$ cat src/rtl/ie_branch_unit_if.sv
// Request, memory-read and result signals of the IE branch/jump resolver.
// The master side is the IE stage plus memory; the slave side is the branch unit.
interface ie_branch_unit_if #(
    parameter int unsigned PC_W = 16
);
    logic            start;
    logic [7:0]      op;
    logic            jmp_ind;
    logic [PC_W-1:0] operand;
    logic [PC_W-1:0] pc_in;
    logic [7:0]      status;

    logic            mem_rd;
    logic [PC_W-1:0] mem_addr;
    logic [7:0]      mem_data;
    logic            mem_valid;

    logic            busy;
    logic            done;
    logic [PC_W-1:0] pc_out;
    logic            taken;
    logic [1:0]      extra_cycles;
    logic            illegal;

    modport master (
        output start, op, jmp_ind, operand, pc_in, status, mem_data, mem_valid,
        input  mem_rd, mem_addr, busy, done, pc_out, taken, extra_cycles, illegal
    );

    modport slave (
        input  start, op, jmp_ind, operand, pc_in, status, mem_data, mem_valid,
        output mem_rd, mem_addr, busy, done, pc_out, taken, extra_cycles, illegal
    );
endinterface

$ cat src/rtl/ie_branch_unit.sv
// IE-stage branch/jump resolver: evaluates 6502 branch conditions, computes the
// next PC with page-cross penalty, and fetches indirect JMP vectors.
module ie_branch_unit #(
    parameter int unsigned     PC_W     = 16,
    parameter logic [PC_W-1:0] RESET_PC = '0
) (
    input logic             clk_i,
    input logic             rst_ni,
    ie_branch_unit_if.slave bus_io
);
    localparam logic [7:0] OpBcc = 8'h04;
    localparam logic [7:0] OpBcs = 8'h05;
    localparam logic [7:0] OpBeq = 8'h06;
    localparam logic [7:0] OpBmi = 8'h07;
    localparam logic [7:0] OpBne = 8'h08;
    localparam logic [7:0] OpBpl = 8'h09;
    localparam logic [7:0] OpBvc = 8'h0A;
    localparam logic [7:0] OpBvs = 8'h0B;
    localparam logic [7:0] OpJmp = 8'h1C;

    typedef enum logic [2:0] {StIdle, StExec, StPage, StIndLo, StIndHi, StDone} state_e;

    state_e          state_q;
    logic [7:0]      op_q;
    logic            jmp_ind_q;
    logic [PC_W-1:0] opnd_q;     // offset / target / pointer; reused for page-cross target
    logic [PC_W-1:0] pc_q;
    logic [3:0]      flags_q;    // {N, V, Z, C}
    logic [7:0]      lo_q;
    logic            mem_rd_q;
    logic [PC_W-1:0] mem_addr_q;
    logic            busy_q;
    logic            done_q;
    logic [PC_W-1:0] pc_out_q;
    logic            taken_q;
    logic [1:0]      extra_q;
    logic            illegal_q;

    logic            is_branch;
    logic            cond_met;
    logic [PC_W-1:0] branch_tgt;
    logic            same_page;
    logic [PC_W-1:0] ind_hi_addr;

    // Decode the latched op and evaluate its condition against the latched flags.
    always_comb begin
        is_branch = 1'b1;
        cond_met  = 1'b0;
        case (op_q)
            OpBcc:   cond_met = ~flags_q[0];
            OpBcs:   cond_met =  flags_q[0];
            OpBeq:   cond_met =  flags_q[1];
            OpBne:   cond_met = ~flags_q[1];
            OpBmi:   cond_met =  flags_q[3];
            OpBpl:   cond_met = ~flags_q[3];
            OpBvc:   cond_met = ~flags_q[2];
            OpBvs:   cond_met =  flags_q[2];
            default: is_branch = 1'b0;
        endcase
    end

    assign branch_tgt  = pc_q + {{(PC_W-8){opnd_q[7]}}, opnd_q[7:0]};
    assign same_page   = branch_tgt[PC_W-1:8] == pc_q[PC_W-1:8];
    // High byte deliberately does not carry (6502 indirect JMP page-wrap).
    assign ind_hi_addr = {opnd_q[PC_W-1:8], opnd_q[7:0] + 8'd1};

    // Control FSM with all outputs registered.
    always_ff @(posedge clk_i or negedge rst_ni) begin
        if (!rst_ni) begin
            state_q    <= StIdle;
            op_q       <= '0;
            jmp_ind_q  <= 1'b0;
            opnd_q     <= '0;
            pc_q       <= '0;
            flags_q    <= '0;
            lo_q       <= '0;
            mem_rd_q   <= 1'b0;
            mem_addr_q <= '0;
            busy_q     <= 1'b0;
            done_q     <= 1'b0;
            pc_out_q   <= RESET_PC;
            taken_q    <= 1'b0;
            extra_q    <= '0;
            illegal_q  <= 1'b0;
        end else begin
            done_q <= 1'b0;
            case (state_q)
                StIdle: begin
                    if (bus_io.start) begin
                        op_q      <= bus_io.op;
                        jmp_ind_q <= bus_io.jmp_ind;
                        opnd_q    <= bus_io.operand;
                        pc_q      <= bus_io.pc_in;
                        flags_q   <= {bus_io.status[7], bus_io.status[6],
                                      bus_io.status[1], bus_io.status[0]};
                        busy_q    <= 1'b1;
                        state_q   <= StExec;
                    end
                end
                StExec: begin
                    if (op_q == OpJmp) begin
                        if (jmp_ind_q) begin
                            mem_addr_q <= opnd_q;
                            mem_rd_q   <= 1'b1;
                            state_q    <= StIndLo;
                        end else begin
                            pc_out_q <= opnd_q;
                            taken_q  <= 1'b1;
                            extra_q  <= 2'd0;
                            done_q   <= 1'b1;
                            state_q  <= StDone;
                        end
                    end else if (is_branch && cond_met) begin
                        if (same_page) begin
                            pc_out_q <= branch_tgt;
                            taken_q  <= 1'b1;
                            extra_q  <= 2'd1;
                            done_q   <= 1'b1;
                            state_q  <= StDone;
                        end else begin
                            // Results are published with done, after the penalty cycle.
                            opnd_q  <= branch_tgt;
                            state_q <= StPage;
                        end
                    end else begin
                        pc_out_q  <= pc_q;
                        taken_q   <= 1'b0;
                        extra_q   <= 2'd0;
                        illegal_q <= ~is_branch;
                        done_q    <= 1'b1;
                        state_q   <= StDone;
                    end
                end
                StPage: begin
                    pc_out_q <= opnd_q;
                    taken_q  <= 1'b1;
                    extra_q  <= 2'd2;
                    done_q   <= 1'b1;
                    state_q  <= StDone;
                end
                StIndLo: begin
                    if (bus_io.mem_valid) begin
                        lo_q       <= bus_io.mem_data;
                        mem_addr_q <= ind_hi_addr;
                        state_q    <= StIndHi;
                    end
                end
                StIndHi: begin
                    if (bus_io.mem_valid) begin
                        mem_rd_q <= 1'b0;
                        pc_out_q <= {bus_io.mem_data, lo_q};
                        taken_q  <= 1'b1;
                        extra_q  <= 2'd0;
                        done_q   <= 1'b1;
                        state_q  <= StDone;
                    end
                end
                StDone: begin
                    illegal_q <= 1'b0;
                    busy_q    <= 1'b0;
                    state_q   <= StIdle;
                end
                default: state_q <= StIdle;
            endcase
        end
    end

    assign bus_io.mem_rd       = mem_rd_q;
    assign bus_io.mem_addr     = mem_addr_q;
    assign bus_io.busy         = busy_q;
    assign bus_io.done         = done_q;
    assign bus_io.pc_out       = pc_out_q;
    assign bus_io.taken        = taken_q;
    assign bus_io.extra_cycles = extra_q;
    assign bus_io.illegal      = illegal_q;
endmodule

$ cat src/flat_wrapper.sv
// flat-port wrapper written by rule: the top's interface ports become plain ports
module ie_branch_unit_flat 
#(
    parameter int unsigned     PC_W     = 16,
    parameter logic [PC_W-1:0] RESET_PC = '0
)
  (clk_i, rst_ni, bus_io_start, bus_io_op, bus_io_jmp_ind, bus_io_operand, bus_io_pc_in, bus_io_status, bus_io_mem_data, bus_io_mem_valid, bus_io_mem_rd, bus_io_mem_addr, bus_io_busy, bus_io_done, bus_io_pc_out, bus_io_taken, bus_io_extra_cycles, bus_io_illegal);
  ie_branch_unit_if #(.PC_W(PC_W)) bus_io_i ();
  input logic clk_i;
  input logic rst_ni;
  input wire logic [$bits(bus_io_i.start)-1:0] bus_io_start;
  input wire logic [$bits(bus_io_i.op)-1:0] bus_io_op;
  input wire logic [$bits(bus_io_i.jmp_ind)-1:0] bus_io_jmp_ind;
  input wire logic [$bits(bus_io_i.operand)-1:0] bus_io_operand;
  input wire logic [$bits(bus_io_i.pc_in)-1:0] bus_io_pc_in;
  input wire logic [$bits(bus_io_i.status)-1:0] bus_io_status;
  input wire logic [$bits(bus_io_i.mem_data)-1:0] bus_io_mem_data;
  input wire logic [$bits(bus_io_i.mem_valid)-1:0] bus_io_mem_valid;
  output wire logic [$bits(bus_io_i.mem_rd)-1:0] bus_io_mem_rd;
  output wire logic [$bits(bus_io_i.mem_addr)-1:0] bus_io_mem_addr;
  output wire logic [$bits(bus_io_i.busy)-1:0] bus_io_busy;
  output wire logic [$bits(bus_io_i.done)-1:0] bus_io_done;
  output wire logic [$bits(bus_io_i.pc_out)-1:0] bus_io_pc_out;
  output wire logic [$bits(bus_io_i.taken)-1:0] bus_io_taken;
  output wire logic [$bits(bus_io_i.extra_cycles)-1:0] bus_io_extra_cycles;
  output wire logic [$bits(bus_io_i.illegal)-1:0] bus_io_illegal;
  assign bus_io_i.start = bus_io_start;
  assign bus_io_i.op = bus_io_op;
  assign bus_io_i.jmp_ind = bus_io_jmp_ind;
  assign bus_io_i.operand = bus_io_operand;
  assign bus_io_i.pc_in = bus_io_pc_in;
  assign bus_io_i.status = bus_io_status;
  assign bus_io_i.mem_data = bus_io_mem_data;
  assign bus_io_i.mem_valid = bus_io_mem_valid;
  assign bus_io_mem_rd = bus_io_i.mem_rd;
  assign bus_io_mem_addr = bus_io_i.mem_addr;
  assign bus_io_busy = bus_io_i.busy;
  assign bus_io_done = bus_io_i.done;
  assign bus_io_pc_out = bus_io_i.pc_out;
  assign bus_io_taken = bus_io_i.taken;
  assign bus_io_extra_cycles = bus_io_i.extra_cycles;
  assign bus_io_illegal = bus_io_i.illegal;
  ie_branch_unit #(.PC_W(PC_W), .RESET_PC(RESET_PC)) u_core (.clk_i(clk_i), .rst_ni(rst_ni), .bus_io(bus_io_i));
endmodule
$ cat config.mk
export PLATFORM = asap7
export DESIGN_NAME = ie_branch_unit_flat
export DESIGN_NICKNAME = d
export VERILOG_FILES = /design/src/rtl/ie_branch_unit_if.sv /design/src/rtl/ie_branch_unit.sv /design/src/flat_wrapper.sv
export SDC_FILE = /design/constraint.sdc
export NUM_CORES = 1
export LEC_CHECK = 0
export BUFFER_PORTS_ARGS = -buffer_cell BUFx2_ASAP7_75t_R
export CORE_MARGIN = 1
export CORE_UTILIZATION = 63
export CORNER = BC
export DETAILED_ROUTE_END_ITERATION = 8
export PLACE_DENSITY = 0.88
export SYNTH_ARGS = -nofsm -noshare
export SYNTH_HDL_FRONTEND = slang
export SYNTH_SLANG_ARGS = --single-unit
export TNS_END_PERCENT = 50
$ cat constraint.sdc
# times in ps, capacitances in fF
create_clock -name clk_i -period 820 [get_ports clk_i]
set_input_delay 41 -clock clk_i [delete_from_list [all_inputs] [get_ports clk_i]]
set_output_delay 41 -clock clk_i [all_outputs]
set_load 10 [all_outputs]
# ---- Word level (Yosys, flattened, before mapping)
# Cells that the tools add are included.
dict set report word_totals {
  out_inout_bits 39
  inputBits 61
  register_bits 95
  word_cells 118
}
dict set report classes {
  mux 52
  n_reduce_logical 18
  eq_ne 26
  bitwise 5
  add_sub_neg 2
}
# cell count
set ops {}
lappend ops {{$mux 16} 12}
lappend ops {{$pmux 16 s2} 2}
lappend ops {{$pmux 16 s3} 1}
lappend ops {{$eq 8x3->1 const B} 4}
lappend ops {{$eq 8x4->1 const B} 4}
lappend ops {{$mux 3} 7}
lappend ops {{$mux 1} 17}
lappend ops {{$add 16x16->16} 1}
lappend ops {{$pmux 3 s5} 1}
lappend ops {{$ne 2x2->1 const B} 6}
lappend ops {{$reduce_and 4->1} 3}
lappend ops {{$mux 2} 5}
lappend ops {{$reduce_bool 2->1} 5}
lappend ops {{$add 8x1->8 const B} 1}
lappend ops {{$eq 8x5->1 const B} 1}
lappend ops {{$eq 8x8->1} 1}
lappend ops {{$pmux 1 s8} 1}
lappend ops {{$reduce_or 8->1} 1}
lappend ops {{$eq 3x2->1 const B} 2}
lappend ops {{$eq 3x3->1 const B} 2}
lappend ops {{$ne 2x1->1 const B} 3}
lappend ops {{$pmux 1 s2} 3}
lappend ops {{$pmux 1 s3} 2}
lappend ops {{$pmux 2 s3} 1}
lappend ops {{10 further kinds} 17}

# ---- Longest topological paths before layout
# Gate-level depths: netlist of run 1.
dict set report depth {
  ltp_word 7
  depth_mapped 14
  depth_no_buf 11
}

# ---- Worst setup path after synthesis of run 1
# OpenSTA, ideal clock, no wires.
dict set report synth_path {
  path_kind {flip-flop to flip-flop}
  startpoint {register u_core.opnd_q[0]}
  endpoint {register u_core.pc_out_q[2], in the netlist u_core.bus_io.pc_out[2]}
  stages_incl_launch_ff 15
  path_buffers 3
  path_slack_ps 476.8
  synth_period_minus_slack_ps 343.2
  required_time_ps 805.2
  t_arrival_ps 328.4
  setup_time_ps 14.8
  cell_sequence {DFFASRHQNx1 BUFx2 NOR2x1 FAx1 MAJx2 MAJx2 OA211x2 BUFx6f XNOR2x1 OA211x2 NOR3x2 INVx4 BUFx4f NAND2x1 OA21x2}
}
dict set report synth_via {
  elab_chain_len 5
  elab_cells_between_ends 8
  classes_between {1 x add/sub; 2 x eq/ne; 4 x mux; 1 x reduce/logical}
}
# element line
set synth_rtl {}
lappend synth_rtl {{from (decl)} ie_branch_unit.sv:26} ;# logic [PC_W-1:0] opnd_q;
lappend synth_rtl {{from (signal assigned)} ie_branch_unit.sv:92} ;# opnd_q <= bus_io.operand;
lappend synth_rtl {{from (signal assigned)} ie_branch_unit.sv:122} ;# opnd_q <= branch_tgt;
lappend synth_rtl {{$add 16x16->16 (*)} ie_branch_unit.sv:62} ;# assign branch_tgt = pc_q + {{(PC_W-8){opnd_q[7]}}, opnd_q[7:0]};
lappend synth_rtl {{branches (longest 4 deep; another with $eq 8x8->1)} --}
lappend synth_rtl {{to (signal assigned)} ie_branch_unit.sv:107} ;# pc_out_q <= opnd_q;
lappend synth_rtl {{to (signal assigned)} ie_branch_unit.sv:115} ;# pc_out_q <= branch_tgt;
lappend synth_rtl {{to (signal assigned)} ie_branch_unit.sv:126} ;# pc_out_q <= pc_q;
lappend synth_rtl {{to (decl)} ie_branch_unit.sv:34} ;# logic [PC_W-1:0] pc_out_q;
# Every way passes the cells marked *. The select of a mux whose other input is x is not followed.
# A chain may end at the register's enable or synchronous reset.

# ---- Final worst setup path of run 1
dict set report layout_path {
  startpoint {register u_core.opnd_q[7]}
  endpoint {register u_core.pc_out_q[5], in the netlist u_core.bus_io.pc_out[5]}
}
dict set report layout_via {
  elab_chain_len 4
}
# element line
set layout_rtl {}
lappend layout_rtl {{$add 16x16->16} ie_branch_unit.sv:62}
lappend layout_rtl {{$eq 8x8->1} ie_branch_unit.sv:63} ;# assign same_page = branch_tgt[PC_W-1:8] == pc_q[PC_W-1:8];
lappend layout_rtl {{$ne 4x2->1 (no source line)} --}
lappend layout_rtl {{$reduce_and 4->1 (no source line)} --}
# Every way passes these cells.

==> results of run 1 <==
-- area by class of cell --
type / instances / area (um2) / area share
Sequential cell: 95 / 36.0 / 0.344
Multi-Input combinational cell: 457 / 48.9 / 0.467
Inverter: 75 / 3.32 / 0.0317
Tie cell: 95 / 4.16 / 0.0397
Tap cell: 88 / 2.57 / 0.0245
Timing Repair Buffer: 108 / 7.90 / 0.0754
Clock inverter: 3 / 0.262 / 0.00250
Clock buffer: 13 / 1.63 / 0.0156
-- what timing repair did --
action | 4_1_cts | 5_1_grt
hold buffers | 1 | 10
hold endpoints to repair | 1 | 10
setup buffers | 0 | 0
-- cell families after synthesis --
group,Yosys count,synth area share
buf+inv,127,0.0802
compound gates,222,0.272
simple gates,200,0.197
xor+xnor,29,0.0510
flops,95,0.390
fa+ha+maj,6,0.00931
other cells,1,0.000473
-- per-layer routing --
metal,up-vias,GRT usage
M1,2573,-
M2,3766,0.292
M3,625,0.236
M4,78,0.0334
M5,0,0.0346
M6,0,0
M7,-,0
-- Yosys cell counts (2+ instances only) --
cell,number
DFFASRHQNx1,95
AO21x1,74
INVx1,74
BUFx2,42
NAND2x1,39
OA21x2,38
NOR2x1,33
OR3x1,32
AND3x1,30
OA211x2,28
AND2x2,26
AOI21x1,20
OR2x2,18
XNOR2x2,16
AO221x1,14
OAI21x1,11
XOR2x2,9
OA22x2,8
AND4x1,7
OR4x1,7
BUFx3,6
AO22x1,5
MAJx2,5
AOI211x1,4
AOI22x1,4
OA222x2,4
OAI22x1,4
XNOR2x1,4
AO32x1,3
BUFx4f,3
OR5x1,3
NAND3x1,2
OA31x2,2
-- registers in the layout (all words and copies together) (netlist names) --
register and cells:
u_core.jmp_ind_q 1, u_core.state_q 3, u_core.bus_io.taken 1, u_core.bus_io.busy 1, u_core.bus_io.mem_rd 1, u_core.bus_io.extra_cycles 2, u_core.bus_io.mem_addr 16, u_core.bus_io.done 1
u_core.pc_q 16, u_core.bus_io.pc_out 16, u_core.lo_q 8, u_core.bus_io.illegal 1, u_core.flags_q 4, u_core.op_q 8, u_core.opnd_q 16
-- metrics by stage --
step	setup WS, ps	cell area [um2]	hold slack [ps]	instances	power, W
floorplan	477	96.5	24.1	774	0.00131
global placement	408	102	38.4	907	0.00139
detailed placement	404	102	38.9	907	0.00141
CTS	401	104	0.00667	924	0.00152
global route	387	105	0.249	934	0.00157
finish	395	105	2.17	934	0.00152
-- worst max-delay path: cells and delay by family, from the launching register on --
kind                   cells  cell delay (ps)
AO/OA/AOI/OAI              4              130
flip-flops                 1              111
AND/OR/NAND/NOR            2               68
XOR/XNOR                   2               65
buffers and inverters      1               27
-- worst paths after layout --
check	start	end	slack, ps	cells after the start
worst max-delay path	u_core.opnd_q[7]	u_core.bus_io.pc_out[5]	395	9
worst min-delay path	bus_io_op[6]	u_core.op_q[6]	2	2
worst max register to register	u_core.opnd_q[7]	u_core.bus_io.pc_out[5]	395	9
worst min register to register	u_core.bus_io.pc_out[7]	u_core.bus_io.pc_out[7]	39	1
max in group asynchronous	rst_ni	u_core.lo_q[0]	709	2
min in group asynchronous	rst_ni	u_core.pc_q[14]	4	1
-- power by group through the flow --
stage          clock network (W)  logic [W]  registers, W
2_1_floorplan                  0   0.000939      0.000367
3_3_place_gp                   0   0.000955      0.000433
3_5_place_dp                   0   0.000970      0.000435
4_1_cts                 0.000113   0.000972      0.000430
5_1_grt                 0.000118    0.00101      0.000439
6_report                0.000113   0.000979      0.000433
==> flow_summary_export.csv, run 1 <==
group,metric,value,unit
sta,fmax,2.35,GHz
sta,rsz0062_at_grt,"no",
yosys,yosys_warnings,1,
global_route,grt_max_degree,58,
yosys,yosysTopAreaCell,"DFFASRHQNx1",
finish,layout_commonest_cell,"BUFx2",
worst_setup_path,critical_path_class,"flop to flop",
yosys,ys_seq_area_frac,0.390,
clocking,tritoncts,"built",
die,fp.coreArea,143,um2
sta,fin_crit,425,ps
die,floorplan.initialDensity,0.646,
sta,fin_tns_setup,0,ps
outcome,status,"completed",
clocking,htreeDepth,3,
worst_setup_path,cp_cell_sequence,"XNOR2x1, OR4x1, OA211x2, XNOR2x1, OA211x2, NOR3x2, INVx4, OA211x2, AOI21x1",
clocking,clkTransAtPathRegs,20,ps
yosys,syn_area_per_cell,0.136,um2
sta,max-slew-margin-rel,0.447,
place,port_buffers,95,
yosys,synth_area,92.4,um2
hold_path,min_path_type,"input port to flop",
route,first_pass_iters,4,
route,vias,7042,
job,cap_violations,0,
sta,tightest_slew,177,ps
die,dieArea,199,um2
worst_setup_path,cp_slowest_cell,"DFFASRHQNx1",
die,num_io_pins,100,
pwr,peakVddDrop,3.03,mV
worst_setup_path,required,856,ps
clocking,cts_buffer_depth,2,
global_route,grt_overflow,0,
route,drc,0,
worst_setup_path,crit_arrival,460,ps
finish,antenna_cells,0,
worst_setup_path,endpoint_kind,"flop",
pwr,p_per_area,14500,nW/um2
route,dr_wl_m3,946,um
clocking,postCtsResizedCells,0,
route,wl_per_cell,2.09,um
route,drtAntennaViolNets,0,
pwr,seq_power_share,0.284,
place,dpl.hpwl,1450,um
yosys,ys.flop_type,"DFFASRHQNx1",
pwr,clock_power_share,0.074,
finish,final_cell_mix,"107 x BUFx2, 95 x DFFASRHQNx1, 95 x TIEHIx1, 74 x INVx1, 74 x AO21x1",
route,wl,1950,um
global_route,grt_pass1_wl,3100,um
sta,finClkSkew,4.19,ps
route,drt_iter0_markers,263,
route,dr_wl_m4,284,um
worst_setup_path,crit_fanout,27,
die,die-height,14.1,um
global_route,grt_pass1_vias,6292,
finish,fillers,740,
die,die_w,14.1,um
yosys,async_reset_ff_frac,1.00,
worst_setup_path,critPathMostFrequentCell,"OA211x2",
route,route.top_layer_used,"M5",
sta,hold_viol_final,0,
global_route,gr-usage-all-layers,0.122,
pwr,power_leakage,53.1,nW
place,routabilityCongestion,0.579,
finish,fin_nets,903,
route,via_per_inst,7.54,
pwr,power_switching,0.000711,W
finish,final_core_util,0.732,
worst_setup_path,max_stage_delay,111,ps
sta,finalSetupViolations,0,
route,wl_m2,651,um
yosys,ys_ff_latch,95,
sta,maxSlewViolCount,0,
pwr,combPwrFrac,0.642,
clocking,root_buffer,"BUFx4",
pwr,power.internal,0.000813,W
finish,drive_gt1_frac,0.333,
yosys,netlist_top_cells_area,"DFFASRHQNx1 39%, AO21x1 7.0%, OA21x2 4.2%",
pwr,swShare,0.466,
yosys,yosysUniqueCellTypes,43,
clocking,cts_sinks,95,
yosys,yosysTopAreaCellShare,0.390,
worst_setup_path,start_kind,"flop",
yosys,syn_inst,680,
die,fp-row-count,44,
clocking,numCtsBuffers,9,
finish,syn_to_final_growth,13.4,%
clocking,clk_latency,50,ps
sta,final.period_utilization,0.518,
No activity file was read; power rests on OpenSTA's default activity.
==> run 2: changes to the inputs <==
--- a/config.mk
+++ b/config.mk
@@ -7,10 +7,10 @@
 export LEC_CHECK = 0
 export BUFFER_PORTS_ARGS = -buffer_cell BUFx2_ASAP7_75t_R
 export CORE_MARGIN = 1
-export CORE_UTILIZATION = 63
+export CORE_UTILIZATION = 53
 export CORNER = BC
 export DETAILED_ROUTE_END_ITERATION = 8
-export PLACE_DENSITY = 0.88
+export PLACE_DENSITY = 0.79
 export SYNTH_ARGS = -nofsm -noshare
 export SYNTH_HDL_FRONTEND = slang
 export SYNTH_SLANG_ARGS = --single-unit
==> constraint.sdc (replaced) <==
# times in ps, capacitances in fF
create_clock -name clk_i -period 350 [get_ports clk_i]
set_input_delay 17.5 -clock clk_i [delete_from_list [all_inputs] [get_ports clk_i]]
set_output_delay 17.5 -clock clk_i [all_outputs]
set_load 10 [all_outputs]
==> run 2 against run 1 <==
Fmax is 31% higher. Sequential share of layout area decreased by 2.5 points. Clock-buffer cell count decreased by 1. Flip-flop and latch count unchanged. Via count increased by 6.3%. Non-clock buffer count grew 106. Hold slack lost 0.93 ps.
==> flow_summary_export.csv, run 2 (synthesized netlist as in run 1, its figures left out) <==
group,metric,value,unit
route,drt_iter0_markers,293,
finish,drive_gt1_frac,0.408,
die,die_w,15.2,um
outcome,status,"completed",
sta,fmax,3.07,GHz
worst_setup_path,required,387,ps
clocking,clkTransAtPathRegs,23,ps
global_route,grt_pass1_vias,6806,
sta,finalSetupViolations,0,
global_route,gr-usage-all-layers,0.112,
finish,final_cell_mix,"193 x BUFx2, 95 x DFFASRHQNx1, 95 x TIEHIx1, 74 x INVx1, 74 x AO21x1",
worst_setup_path,cp_cell_sequence,"INVx1, FAx1, MAJx2, MAJx2, OA211x2, XNOR2x1, BUFx3, OA21x2, AOI21x1, OA211x2, AO21x1",
pwr,power_switching,0.00169,W
hold_path,hold_depth,4,
worst_setup_path,endpoint_kind,"flop",
job,cap_violations,0,
hold_path,min_path_type,"input port to flop",
place,port_buffers,95,
place,dpl.hpwl,1560,um
clocking,htreeDepth,3,
sta,tightest_slew,155,ps
finish,layout_commonest_cell,"BUFx2",
sta,setup_ws,24.4,ps
pwr,clock_power_share,0.065,
clocking,tritoncts,"built",
place,pre_cts_ws,30.7,ps
finish,syn_to_final_growth,22.2,%
worst_setup_path,max_stage_delay,52,ps
sta,final.period_utilization,0.930,
clocking,clk_latency,51,ps
clocking,cts_buffer_depth,2,
sta,maxSlewViolCount,0,
die,fp-row-count,48,
pwr,swShare,0.466,
route,wl,2120,um
pwr,combPwrFrac,0.672,
worst_setup_path,cp_slowest_cell,"DFFASRHQNx1",
sta,finClkSkew,4.64,ps
pwr,peakVddDrop,6.80,mV
finish,fin_nets,1009,
global_route,grt_max_degree,57,
pwr,p_per_area,32100,nW/um2
die,die-height,15.2,um
global_route,grt_overflow,0,
worst_setup_path,start_kind,"flop",
clocking,numCtsBuffers,9,
sta,fin_crit,326,ps
route,drtAntennaViolNets,0,
worst_setup_path,rr_worst_depth,11,
pwr,power_leakage,58.4,nW
route,first_pass_iters,4,
worst_setup_path,crit_fanout,17,
die,num_io_pins,100,
finish,antenna_cells,0,
route,via_per_inst,7.15,
sta,hold_viol_final,0,
global_route,grt_pass1_wl,3350,um
clocking,root_buffer,"BUFx4",
sta,max-slew-margin-rel,0.515,
sta,fin_tns_setup,0,ps
die,fp.coreArea,171,um2
sta,rsz0062_at_grt,"no",
route,wl_per_cell,2.02,um
route,drc,0,
die,floorplan.initialDensity,0.541,
pwr,seq_power_share,0.263,
die,dieArea,231,um2
clocking,postCtsSetupRepairBufs,0,
pwr,power.internal,0.00193,W
place,routabilityCongestion,0.603,
worst_setup_path,crit_arrival,362,ps
clocking,cts_sinks,95,
route,vias,7489,
worst_setup_path,critical_path_class,"flop to flop",
==> run 2: cell types whose count changed in the layout (fill, tap and decap cells not counted) <==
cell,before,now
INVx5,1,2
BUFx3,2,21
BUFx12,2,0
BUFx2,107,193
BUFx6f,0,2
==> run 2: area by class of cell <==
cell class	count	area (um2)
Inverter	75	3.32
Fill cell	875	57.9
Tap cell	96	2.80
Timing Repair Buffer	214	16.1
Sequential cell	95	36.0
Tie cell	95	4.16
Clock inverter	4	0.365
Clock buffer	12	1.24
Multi-Input combinational cell	457	48.9
==> run 2: path summary, 6_finish.rpt <==
kind	startpoint	to	slack, ps
worst max-delay path	u_core.pc_q[1]	u_core.opnd_q[11]	24
worst min-delay path	bus_io_op[4]	u_core.op_q[4]	1
worst max register to register	u_core.pc_q[1]	u_core.opnd_q[11]	24
worst min register to register	u_core.bus_io.pc_out[7]	u_core.bus_io.pc_out[7]	39
max in group asynchronous	rst_ni	u_core.opnd_q[0]	262
min in group asynchronous	rst_ni	u_core.bus_io.mem_addr[14]	7
==> run 2: stage by stage <==
step	instance area [um2]	hold slack, ps	total power [W]	utilization	instances
after floorplan	96.5	0.597	0.00306	-	774
after global placement	104	30.5	0.00332	0.611	936
after detailed placement	104	31.3	0.00336	0.611	936
after CTS	112	0.103	0.00361	0.653	1030
after global routing	113	-0.0564	0.00374	0.661	1048
final	113	1.24	0.00362	0.661	1048
==> run 2: per-layer routing <==
| metal | track usage | wire length (um) | up-vias |
|---|---|---|---|
| M1 | - | - | 2786 |
| M2 | 0.273 | 770 | 4054 |
| M3 | 0.221 | 1010 | 581 |
| M4 | 0.0265 | 276 | 68 |
| M5 | 0.0302 | 64 | 0 |
| M6 | 0 | 0 | 0 |
| M7 | 0 | 0 | - |
==> run 2: what timing repair did <==
| item | CTS | global route |
|---|---|---|
| hold endpoints to repair | 95 | 19 |
| hold buffers | 78 | 18 |
| gates resized for setup | 0 | 0 |
==> run 2: critical path, delay by kind of cell, from the launching register on <==
kind,cells,cell delay [ps]
AOI/OAI and AO/OA,5,133
adders and majority gates,3,68
xor gates and xnor gates,1,21
buffers and inverters,2,36
DFF,1,52
==> run 2: power groups by stage <==
stage / logic (W) / registers (W) / clock network (W)
after global placement: 0.00237 / 0.000957 / 0
final: 0.00244 / 0.000953 / 0.000234
after global routing: 0.00252 / 0.000968 / 0.000247
after CTS: 0.00242 / 0.000950 / 0.000235
after detailed placement: 0.00240 / 0.000963 / 0
after floorplan: 0.00220 / 0.000860 / 0
